==> src/rtl/meduram_wr_sched.sv <==
// Two-agent write scheduler in front of the 2W/2R meduram: per-agent FIFOs, same-address
// collision serialisation and a saturating collision counter. MEDURAM_WRSCHED_RR_EN selects
// round-robin collision priority; otherwise agent 1 always wins.
module meduram_wr_sched #(
    parameter int unsigned ADDR_WIDTH = 8,
    parameter int unsigned DATA_WIDTH = 32,
    parameter int unsigned FIFO_DEPTH = 4
) (
    input  logic                  aclk,
    input  logic                  aresetn,
    input  logic                  wr1_valid,
    output logic                  wr1_ready,
    input  logic [ADDR_WIDTH-1:0] wr1_addr,
    input  logic [DATA_WIDTH-1:0] wr1_data,
    input  logic                  wr2_valid,
    output logic                  wr2_ready,
    input  logic [ADDR_WIDTH-1:0] wr2_addr,
    input  logic [DATA_WIDTH-1:0] wr2_data,
    output logic                  wren1,
    output logic [ADDR_WIDTH-1:0] wraddr1,
    output logic [DATA_WIDTH-1:0] wrdata1,
    output logic                  wren2,
    output logic [ADDR_WIDTH-1:0] wraddr2,
    output logic [DATA_WIDTH-1:0] wrdata2,
    output logic [15:0]           collisions
);

    localparam int unsigned PW = $clog2(FIFO_DEPTH);
    localparam int unsigned EW = ADDR_WIDTH + DATA_WIDTH;
    localparam logic [PW:0]   DEPTH_CNT = (PW+1)'(FIFO_DEPTH);
    localparam logic [PW:0]   CNT_ONE   = (PW+1)'(1);
    localparam logic [PW-1:0] PTR_ONE   = PW'(1);

    logic [1:0]            req_valid;
    logic [EW-1:0]         req [2];

    logic [EW-1:0]         mem_q [2][FIFO_DEPTH];
    logic [PW-1:0]         wptr_q [2];
    logic [PW-1:0]         wptr_d [2];
    logic [PW-1:0]         rptr_q [2];
    logic [PW-1:0]         rptr_d [2];
    logic [PW:0]           cnt_q [2];
    logic [PW:0]           cnt_d [2];
    logic [1:0]            ready_q, ready_d;

    logic [1:0]            wren_q, wren_d;
    logic [ADDR_WIDTH-1:0] wraddr_q [2];
    logic [ADDR_WIDTH-1:0] wraddr_d [2];
    logic [DATA_WIDTH-1:0] wrdata_q [2];
    logic [DATA_WIDTH-1:0] wrdata_d [2];
    logic [15:0]           coll_cnt_q, coll_cnt_d;

    logic [1:0]            push, pop, head_v;
    logic [EW-1:0]         head [2];
    logic                  coll;
    logic                  win1;

`ifdef MEDURAM_WRSCHED_RR_EN
    // 0 selects agent 1 as the next collision winner.
    logic prio_q, prio_d;
`endif

    assign req_valid = {wr2_valid, wr1_valid};
    assign req[0]    = {wr1_addr, wr1_data};
    assign req[1]    = {wr2_addr, wr2_data};

    always_comb begin
        for (int i = 0; i < 2; i++) begin
            push[i]   = req_valid[i] & ready_q[i];
            head_v[i] = (cnt_q[i] != '0);
            head[i]   = mem_q[i][rptr_q[i]];
        end

        coll = head_v[0] & head_v[1] &
               (head[0][EW-1:DATA_WIDTH] == head[1][EW-1:DATA_WIDTH]);

`ifdef MEDURAM_WRSCHED_RR_EN
        win1   = ~prio_q;
        prio_d = coll ? ~prio_q : prio_q;
`else
        win1 = 1'b1;
`endif

        pop[0] = head_v[0] & (~coll | win1);
        pop[1] = head_v[1] & (~coll | ~win1);

        for (int i = 0; i < 2; i++) begin
            wptr_d[i] = push[i] ? wptr_q[i] + PTR_ONE : wptr_q[i];
            rptr_d[i] = pop[i]  ? rptr_q[i] + PTR_ONE : rptr_q[i];
            case ({push[i], pop[i]})
                2'b10:   cnt_d[i] = cnt_q[i] + CNT_ONE;
                2'b01:   cnt_d[i] = cnt_q[i] - CNT_ONE;
                default: cnt_d[i] = cnt_q[i];
            endcase
            // Registered ready from the post-update count: no same-cycle reopen when full.
            ready_d[i]  = (cnt_d[i] < DEPTH_CNT);
            wren_d[i]   = pop[i];
            wraddr_d[i] = pop[i] ? head[i][EW-1:DATA_WIDTH] : wraddr_q[i];
            wrdata_d[i] = pop[i] ? head[i][DATA_WIDTH-1:0]  : wrdata_q[i];
        end

        coll_cnt_d = coll_cnt_q;
        if (coll && (coll_cnt_q != 16'hFFFF)) begin
            coll_cnt_d = coll_cnt_q + 16'd1;
        end
    end

    always_ff @(posedge aclk or negedge aresetn) begin
        if (!aresetn) begin
            for (int i = 0; i < 2; i++) begin
                wptr_q[i]   <= '0;
                rptr_q[i]   <= '0;
                cnt_q[i]    <= '0;
                wraddr_q[i] <= '0;
                wrdata_q[i] <= '0;
            end
            ready_q    <= '0;
            wren_q     <= '0;
            coll_cnt_q <= '0;
        end else begin
            for (int i = 0; i < 2; i++) begin
                wptr_q[i]   <= wptr_d[i];
                rptr_q[i]   <= rptr_d[i];
                cnt_q[i]    <= cnt_d[i];
                wraddr_q[i] <= wraddr_d[i];
                wrdata_q[i] <= wrdata_d[i];
            end
            ready_q    <= ready_d;
            wren_q     <= wren_d;
            coll_cnt_q <= coll_cnt_d;
        end
    end

`ifdef MEDURAM_WRSCHED_RR_EN
    always_ff @(posedge aclk or negedge aresetn) begin
        if (!aresetn) begin
            prio_q <= 1'b0;
        end else begin
            prio_q <= prio_d;
        end
    end
`endif

    // Storage needs no reset; stale entries are unreachable once the pointers clear.
    always_ff @(posedge aclk) begin
        for (int i = 0; i < 2; i++) begin
            if (push[i]) begin
                mem_q[i][wptr_q[i]] <= req[i];
            end
        end
    end

    assign wr1_ready  = ready_q[0];
    assign wr2_ready  = ready_q[1];
    assign wren1      = wren_q[0];
    assign wraddr1    = wraddr_q[0];
    assign wrdata1    = wrdata_q[0];
    assign wren2      = wren_q[1];
    assign wraddr2    = wraddr_q[1];
    assign wrdata2    = wrdata_q[1];
    assign collisions = coll_cnt_q;

endmodule

==> config.mk <==
export PLATFORM = ihp-sg13g2
export DESIGN_NAME = meduram_wr_sched
export DESIGN_NICKNAME = d
export VERILOG_FILES = /design/src/rtl/meduram_wr_sched.sv
export SDC_FILE = /design/constraint.sdc
export NUM_CORES = 1
export LEC_CHECK = 0
export BUFFER_PORTS_ARGS = -buffer_cell sg13g2_buf_2
export CAP_MARGIN = 20
export CORE_MARGIN = 20
export CORE_UTILIZATION = 40
export DETAILED_ROUTE_END_ITERATION = 10
export PLACE_DENSITY = 0.57
export SLEW_MARGIN = 30
export SYNTH_ARGS = -nofsm -noshare
export SYNTH_HDL_FRONTEND = slang
export SYNTH_SLANG_ARGS = --single-unit
export TNS_END_PERCENT = 1
==> constraint.sdc <==
create_clock -name aclk -period 1.8 [get_ports aclk]
set_input_delay 0.54 -clock aclk [delete_from_list [all_inputs] [get_ports aclk]]
set_output_delay 0.54 -clock aclk [all_outputs]
set_load 0.005 [all_outputs]
==> impl_metrics.csv, run 1 <==
group,metric,value,unit
clocking,clockBufferDepth,3,
sta,finalSetupViolations,0,
power,power_switching,7.886,mW
run,drv_cap,0,
logic_synthesis,synth_area_leaders,"dfrbpq_1 63%, mux2_1 22%, mux4_1 9.1%",
clocking,htreeDepth,3,
worst_setup_path,path_max_fanout,8,
sta,rsz0062_at_grt,"true",
floorplanning,design.core.area,83150,sq um
logic_synthesis,synth_top_area_share,63.18,%
sta,slew_headroom,84.12,%
routing,detail_route.iter0.violations,282,
logic_synthesis,yosysUniqueCellTypes,31,
floorplanning,ios,184,
logic_synthesis,syn_area,33650,sq um
sta,finalCritPeriodShare,93.92,%
min_path,min_path_type,"flip-flop to flip-flop",
routing,route.metal3.wl,27.82,mm
routing,ant_nets,0,
floorplanning,rows,76,
grt,grt_max_degree,9,
clocking,cts.sinks,434,
worst_setup_path,crit_path_start,"rptr_q[2]",
worst_setup_path,cp_cell_sequence,"buf_8 > mux4_1 > xnor2_1 > nand3_1 > nor4_2 > buf_2 > buf_1 > nand2_1 > mux2_1",
sta,hold_viol_final,0,
status,status,"finished clean",
routing,via_count,10108,
worst_setup_path,max_stage_delay,0.28,ns
clocking,postCtsHoldBufs,0,
routing,via_per_inst,5.779,
logic_synthesis,netlist_instances,1106,
logic_synthesis,postSynthAreaPerCell,30.43,sq um
floorplanning,dieHeight,330.1,um
floorplanning,taps,0,
sta,max_freq,591.5,MHz
final_layout,nets,1833,
sta,period_minus_slack,1.690,ns
routing,wl_metal2,31.64,mm
worst_setup_path,arrival,1.86,ns
power,pwr-share-comb,25.2,%
routing,dr_wl_metal4,219,um
grt,grt_usage,7.126,%
clocking,clk_pin_slew,0.03,ns
floorplanning,die_w,330.1,um
worst_setup_path,cp.required,1.97,ns
worst_setup_path,cp_num_buf_inv,3,
power,vdd_drop_max,16.18,mV
worst_setup_path,path_delay_family,"simple AND/OR/NAND/NOR gates",
worst_setup_path,startpoint_type,"flip-flop",
logic_synthesis,synthTopCellsByCount,"434 x dfrbpq_1, 405 x mux2_1, 80 x mux4_1",
final_layout,drive_above_1_share,18.24,%
power,swShare,20.11,%
worst_setup_path,worstReg2RegStart,"rptr_q[2]",
worst_setup_path,endpoint_kind,"flip-flop",
logic_synthesis,yosys.area.top_type,"dfrbpq_1",
grt,grt_pass1_vias,11675,
sta,fin_setup_tns,0,ns
min_path,hold_start,"collisions[7]",
clocking,postCtsSetupBuffers,0,
power,seq_power_share,54.1,%
routing,wl_per_cell,34.12,um
power,powerDensity,949.8,nW/um^2
sta,final_max_slew_viol_count,0,
place,port_buffers,183,
power,internal-power,31.32,mW
clocking,cts_tree,"done",
clocking,cts_resized,0,
clocking,clock_latency,0.28,ns
routing,first_pass_iters,4,
logic_synthesis,ys_ff_latch,434,
final_layout,area_delta_synth_final,22.66,%
grt,antenna_found_initial,0,
routing,drcViolationCount,0,
final_layout,antennaDiodeCount,0,
floorplanning,die_area,108900,sq um
worst_setup_path,worstSetupPathType,"flip-flop to flip-flop",
logic_synthesis,synth_most_common_cell,"dfrbpq_1",
place,place_congestion,0.5068,
floorplanning,start_util,40.47,%
power,p_leak,2936,nW
place,hpwl,45.42,mm
grt,grt_pass1_wl,88.75,mm
logic_synthesis,yosysWarningCount,1,
sta,drv_fanout,0,
clocking,clock-root-buffer,"buf_16",
sta,whs,0.2908,ns
worst_setup_path,critPathSlowestCell,"mux4_1",
clocking,cts_buffers,64,
routing,wl,59.68,mm
grt,gr-total-overflow,0,
sta,tightest_slew,0.3983,ns
sta,finClkSkew,0.007419,ns
logic_synthesis,ys_seq_area_share,63.18,%
power,clockPowerShare,20.7,%
logic_synthesis,ys.flop_type,"dfrbpq_1",
==> registers in the layout (all words and copies together) (netlist names) <==
register	count
wrdata2	32
wren_q	2
cnt_q	6
ready_q	2
wrdata1	32
mem_q	320
wptr_q	4
wraddr1	8
rptr_q	4
wraddr2	8
collisions	16
==> metal layers <==
metal	share of wire [%]	track usage [%]	vias to the layer above
Metal4	0.37	0	0
Metal1	-	-	5482
Metal5	0	0	-
Metal3	47	12.09	28
Metal2	53	16.85	4598
==> kinds of logic after synthesis <==
group | synth area share [%]
flip-flops | 63.18
XOR/XNOR | 1.337
AND/OR/NAND/NOR | 1.995
other | 0.02157
AO/OA/AOI/OAI | 0.1618
multiplexers | 30.95
buffers and inverters | 2.351
==> worst register-to-register path, delay by kind of cell, from the launching register on <==
kind                   cells  stage delay, ns
flip-flops                 1            0.19
AND/OR/NAND/NOR            3            0.44
multiplexers               2            0.44
buffers and inverters      3            0.41
XOR/XNOR                   1            0.10
==> worst paths after layout <==
path                       slack, ns  cells after the start        endpoint
setup / recovery                0.11                      9  collisions[13]
hold / removal                  0.29                      1   collisions[7]
setup reg to reg                0.11                      9  collisions[13]
hold reg to reg                 0.29                      1   collisions[7]
max in group asynchronous       0.81                      3     wrdata1[12]
min in group asynchronous       0.53                      1   collisions[0]
==> through the flow <==
stage / power [mW] / setup slack [ns] / std cells / instance area (sq um) / utilization [%]
after floorplan: 28.25 / 0.2802 / 1425 / 35970 / -
after global placement: 31.28 / 0.06373 / 1683 / 38280 / 46.04
after detailed placement: 31.40 / 0.05035 / 1683 / 38280 / 46.04
after CTS: 39.59 / 0.04375 / 1749 / 41270 / 49.64
after global routing: 40.89 / -0.008879 / 1749 / 41280 / 49.64
final: 39.20 / 0.1095 / 1749 / 41280 / 49.64
==> area by class of cell <==
cell class | instances | area, sq um
Fill cell | 4393 | 41870
Sequential cell | 434 | 21260
Multi-Input combinational cell | 591 | 11590
Clock buffer | 66 | 2994
Tie cell | 320 | 2322
Inverter | 9 | 48.99
Timing Repair Buffer | 329 | 3057
==> cells in the final DEF (no fill, tap or decap), drive strengths merged, types with 6 or more instances in the layout <==
| cell type | count |
|---|---|
| mux4 | 80 |
| xnor2 | 29 |
| buf | 395 |
| mux2 | 406 |
| nand2 | 10 |
| nor2 | 6 |
| dfrbpq | 434 |
| nand4 | 12 |
| inv | 9 |
| nand3 | 11 |
| tiehi | 320 |
| nor3 | 9 |
==> power by group through the flow <==
stage | logic, mW | clock network (mW) | registers [mW]
after floorplan | 7.60 | 0 | 20.6
after global placement | 9.92 | 0 | 21.4
after detailed placement | 10.0 | 0 | 21.4
after CTS | 10.1 | 8.23 | 21.3
after global routing | 10.7 | 8.55 | 21.6
final | 9.87 | 8.11 | 21.2
Power figures use the tool's default switching activity.
==> run 2: changes to the inputs <==
--- a/config.mk
+++ b/config.mk
@@ -8,9 +8,9 @@
 export BUFFER_PORTS_ARGS = -buffer_cell sg13g2_buf_2
 export CAP_MARGIN = 20
 export CORE_MARGIN = 20
-export CORE_UTILIZATION = 40
+export CORE_UTILIZATION = 58
 export DETAILED_ROUTE_END_ITERATION = 10
-export PLACE_DENSITY = 0.57
+export PLACE_DENSITY = 0.8
 export SLEW_MARGIN = 30
 export SYNTH_ARGS = -nofsm -noshare
 export SYNTH_HDL_FRONTEND = slang
==> run 2 against run 1 <==
Compared with the run above:
- flip-flop and latch count unchanged
- critical path depth is the same
- count of clock-buffer cells in the layout unchanged
- final area decreased by 0.62%
- sequential power about the same
- routed wire length shrank 6.5%
- non-clock buffer count is 6 lower
- total power decreased by 1.5%
- critical endpoint is now collisions[5]
- largest power group unchanged
==> impl_metrics.csv, run 2 (synthesis results as in run 1) <==
group,metric,value,unit
routing,via_count,10149,
clocking,clk_pin_slew,0.03,ns
sta,finClkSkew,0.01522,ns
routing,wl,55.82,mm
final_layout,postLayoutCellArea,41020,sq um
floorplanning,start_util,58.76,%
routing,detail_route.iter0.violations,337,
routing,first_pass_iters,4,
worst_setup_path,cp_cell_sequence,"buf_8 > mux4_1 > xnor2_1 > nand4_1 > nor4_2 > buf_4 > buf_1 > nand4_1 > xnor2_1",
floorplanning,taps,0,
clocking,cts_buffers,64,
grt,grt_max_degree,9,
routing,drcViolationCount,0,
floorplanning,dieHeight,280.9,um
sta,max_freq,590.5,MHz
grt,gr-total-overflow,0,
worst_setup_path,max_stage_delay,0.27,ns
min_path,min_path_type,"flip-flop to flip-flop",
floorplanning,design.core.area,57270,sq um
final_layout,instances_no_fill,1743,
routing,ant_nets,0,
floorplanning,rows,63,
final_layout,final_common_cell,"dfrbpq_1",
sta,finalSetupViolations,0,
place,numPlacedInstances,1674,
final_layout,largest_reg_flops,320,
sta,period_minus_slack,1.694,ns
place,port_buffers,183,
floorplanning,die_w,280.9,um
sta,fin_ws,0.1064,ns
floorplanning,ios,184,
run,drv_cap,0,
place,pre_cts_slack,0.05120,ns
final_layout,nets,1827,
worst_setup_path,cp.required,2.02,ns
power,powerDensity,941.0,nW/um^2
place,hpwl,42.33,mm
power,p_leak,1351,nW
sta,tightest_slew,0.4240,ns
grt,antenna_found_initial,0,
final_layout,most-common-layout-cells,"434 x dfrbpq_1, 405 x mux2_1, 320 x tiehi",
floorplanning,die_area,78890,sq um
grt,grt_pass1_vias,11649,
worst_setup_path,arrival,1.92,ns
power,power.total,38.60,mW
worst_setup_path,critPathSlowestCell,"mux4_1",
sta,finalCritPeriodShare,94.09,%
sta,whs,0.2905,ns
clocking,cts_tree,"done",
clocking,clockBufferDepth,3,
clocking,postCtsHoldBufs,0,
routing,wl_per_cell,32.03,um
sta,slew_headroom,83.09,%
sta,final_max_slew_viol_count,0,
final_layout,area_delta_synth_final,21.89,%
clocking,htreeDepth,3,
sta,fin_setup_tns,0,ns
routing,via_per_inst,5.823,
place,dpl_cell_area,38170,sq um
clocking,clock-root-buffer,"buf_8",
sta,drv_fanout,0,
worst_setup_path,worstSetupPathType,"flip-flop to flip-flop",
clocking,clock_latency,0.34,ns
place,place_congestion,0.5331,
final_layout,antennaDiodeCount,0,
worst_setup_path,path_max_fanout,7,
worst_setup_path,endpoint_kind,"flip-flop",
sta,hold_viol_final,0,
grt,grt_pass1_wl,85.70,mm
clocking,cts.sinks,434,
final_layout,drive_above_1_share,17.67,%
worst_setup_path,startpoint_type,"flip-flop",
status,status,"finished clean",
final_layout,final_core_util,71.63,%
grt,grt_usage,9.186,%
power,vdd_drop_max,14.45,mV
[run 2: area by class of cell]
type                       count  area [sq um]
clock buffer                  66          2798
fill                        2254         16250
inverter                       9         48.99
tie                          320          2322
timing repair buffer         323          2985
sequential                   434         21260
multi-input combinational    591         11600
[run 2: worst paths after layout]
path,slack [ns],depth (start not counted),end,startpoint
setup / recovery,0.11,9,collisions[5],rptr_q[0]
hold / removal,0.29,1,collisions[3],collisions[3]
setup reg to reg,0.11,9,collisions[5],rptr_q[0]
hold reg to reg,0.29,1,collisions[3],collisions[3]
max in group asynchronous,0.82,3,wrdata1[4],aresetn
min in group asynchronous,0.49,1,cnt_q[2],aresetn
[run 2: worst max-delay path: cells and delay by family (launching register included)]
kind	cells	cell delay, ns
xor gates and xnor gates	2	0.24
and+or+nand+nor	3	0.47
buffers and inverters	3	0.40
DFF	1	0.20
muxes	1	0.27
[run 2: metal layers]
metal | global-route usage (%) | wire length, um | vias to the layer above
Metal1 | - | - | 5478
Metal2 | 22.31 | 29990 | 4619
Metal3 | 15.16 | 25260 | 52
Metal4 | 0.01630 | 569 | 0
Metal5 | 0 | 0 | -
[run 2: report_power, final]
group	total, mW	switching [mW]	internal, mW
sequential	21.2	1.70	19.5
clock	7.59	2.66	4.93
combinational	9.77	3.37	6.40
total	38.6	7.73	30.9
[run 2: timing repair]
action | CTS | global route
endpoints found under the setup margin | 0 | 8
resized for setup | 0 | 4
setup buffers | 0 | 3
==> run 3: changes to the inputs <==
--- a/config.mk
+++ b/config.mk
@@ -5,11 +5,11 @@
 export SDC_FILE = /design/constraint.sdc
 export NUM_CORES = 1
 export LEC_CHECK = 0
-export BUFFER_PORTS_ARGS = -buffer_cell sg13g2_buf_2
-export CAP_MARGIN = 20
+export BUFFER_PORTS_ARGS = -buffer_cell sg13g2_buf_1
 export CORE_MARGIN = 20
 export CORE_UTILIZATION = 58
 export DETAILED_ROUTE_END_ITERATION = 10
+export GPL_ROUTABILITY_DRIVEN = 0
 export PLACE_DENSITY = 0.8
 export SLEW_MARGIN = 30
 export SYNTH_ARGS = -nofsm -noshare
==> run 3 against run 2 <==
Compared with the run above:
- routed wire length fell by 0.31%
- largest cell class unchanged
- highest routed layer is now Metal5
- combinational power about the same
- sequential power is essentially flat
- utilization shrank 0.23 points
==> impl_metrics.csv, run 3 (synthesis results as in run 1) <==
group,metric,value,unit
run,drv_cap,0,
sta,drv_fanout,0,
final_layout,nFillCells,2251,
worst_setup_path,cp.required,2.02,ns
grt,gr-total-overflow,0,
sta,slew_headroom,82.74,%
worst_setup_path,max_stage_delay,0.26,ns
sta,max_freq,588.8,MHz
routing,first_pass_iters,4,
grt,grt_max_degree,9,
worst_setup_path,arrival,1.92,ns
clocking,postCtsHoldBufs,0,
worst_setup_path,path_delay_family,"simple AND/OR/NAND/NOR gates",
floorplanning,die_area,78890,sq um
clocking,clock-root-buffer,"buf_8",
sta,period_minus_slack,1.698,ns
floorplanning,taps,0,
sta,hold_viol_final,0,
sta,whs,0.2975,ns
final_layout,area_delta_synth_final,21.50,%
routing,detail_route.iter0.violations,396,
clocking,clk_pin_slew,0.03,ns
routing,via_count,10358,
floorplanning,design.core.area,57270,sq um
sta,tightest_slew,0.4327,ns
worst_setup_path,endpoint_kind,"flip-flop",
worst_setup_path,startpoint_type,"flip-flop",
grt,grt_usage,9.096,%
final_layout,final_common_cell,"dfrbpq_1",
worst_setup_path,cp_num_buf_inv,3,
place,port_buffers,183,
final_layout,antennaDiodeCount,0,
routing,route.metal3.wl,24.91,mm
clocking,clock_latency,0.34,ns
final_layout,nets,1839,
worst_setup_path,cp_cell_sequence,"buf_4 > mux4_1 > xnor2_1 > nand4_1 > nor4_2 > buf_4 > buf_2 > nand4_1 > xnor2_1",
power,p_leak,1357,nW
grt,grt_pass1_wl,85.08,mm
routing,wl,55.65,mm
worst_setup_path,worstSetupPathType,"flip-flop to flip-flop",
grt,grt_pass1_vias,11749,
min_path,min_path_type,"flip-flop to flip-flop",
clocking,htreeDepth,3,
final_layout,final_core_util,71.39,%
sta,rsz0062_at_grt,"false",
final_layout,largest_reg_flops,320,
floorplanning,start_util,58.76,%
routing,dr_wl_metal4,318,um
floorplanning,ios,184,
routing,ant_nets,0,
worst_setup_path,path_max_fanout,8,
clocking,cts_buffers,64,
routing,top_layer,"Metal5",
final_layout,most-common-layout-cells,"432 x dfrbpq_1, 405 x mux2_1, 320 x tiehi",
clocking,clockBufferDepth,3,
sta,finalCritPeriodShare,94.35,%
routing,wl_metal2,30.40,mm
sta,fin_setup_tns,0,ns
final_layout,multi_input_area,11590,sq um
final_layout,drive_above_1_share,7.692,%
sta,finalSetupViolations,0,
sta,finClkSkew,0.01198,ns
status,status,"finished clean",
floorplanning,die_w,280.9,um
grt,antenna_found_initial,0,
place,numPlacedInstances,1685,
routing,drcViolationCount,0,
clocking,cts_tree,"done",
power,powerDensity,942.6,nW/um^2
routing,wl_per_cell,31.71,um
sta,final_max_slew_viol_count,0,
power,vdd_drop_max,10.69,mV
floorplanning,dieHeight,280.9,um
place,hpwl,42.50,mm
clocking,cts.sinks,434,
worst_setup_path,critPathSlowestCell,"mux4_1",
final_layout,seq_area,21260,sq um
final_layout,instances_no_fill,1755,
routing,via_per_inst,5.902,
floorplanning,rows,63,
[run 3: cell types whose count changed in the layout (fill, tap and decap cells not counted), sizes merged]
| cell | previous run | this run |
|---|---|---|
| buf | 389 | 401 |
[run 3: path summary, 6_finish.rpt]
kind                          startpoint             end  slack, ns  cells after the start
min                        collisions[5]   collisions[5]       0.30                      1
min reg2reg                collisions[5]   collisions[5]       0.30                      1
max reg2reg                    rptr_q[0]  collisions[10]       0.10                      9
max in group asynchronous        aresetn     wrdata2[22]       0.74                      3
min in group asynchronous        aresetn  collisions[12]       0.56                      1
max                            rptr_q[0]  collisions[10]       0.10                      9
[run 3: power breakdown]
group | internal [mW] | switching (mW) | total, mW
Clock | 4.93 | 2.66 | 7.60
Sequential | 19.5 | 1.67 | 21.2
Combinational | 6.31 | 3.42 | 9.74
[run 3: metal layers]
layer	global-route usage [%]	up-vias
Metal5	0	-
Metal4	0	4
Metal3	14.88	65
Metal2	22.27	4779
Metal1	-	5510
[run 3: per-stage QoR]
stage / setup WS [ns] / total power, mW / cell area [sq um]
after floorplan: 0.2802 / 28.25 / 35970
after global placement: 0.05906 / 30.76 / 38040
after detailed placement: 0.01056 / 31.07 / 38040
after CTS: 0.005247 / 38.72 / 40840
after global routing: 0.001110 / 40.05 / 40890
final: 0.1017 / 38.54 / 40890
[run 3: cell type report]
type | count | share of cell area [%]
Multi-Input combinational cell | 591 | 28.35
Sequential cell | 434 | 52.01
Inverter | 9 | 0.1198
Clock buffer | 66 | 6.843
Timing Repair Buffer | 335 | 6.994
Tie cell | 320 | 5.680
[run 3: what timing repair did]
item,4_1_cts,5_1_grt
setup buffers,0,4
resized for setup,0,5
endpoints found under the setup margin,0,9
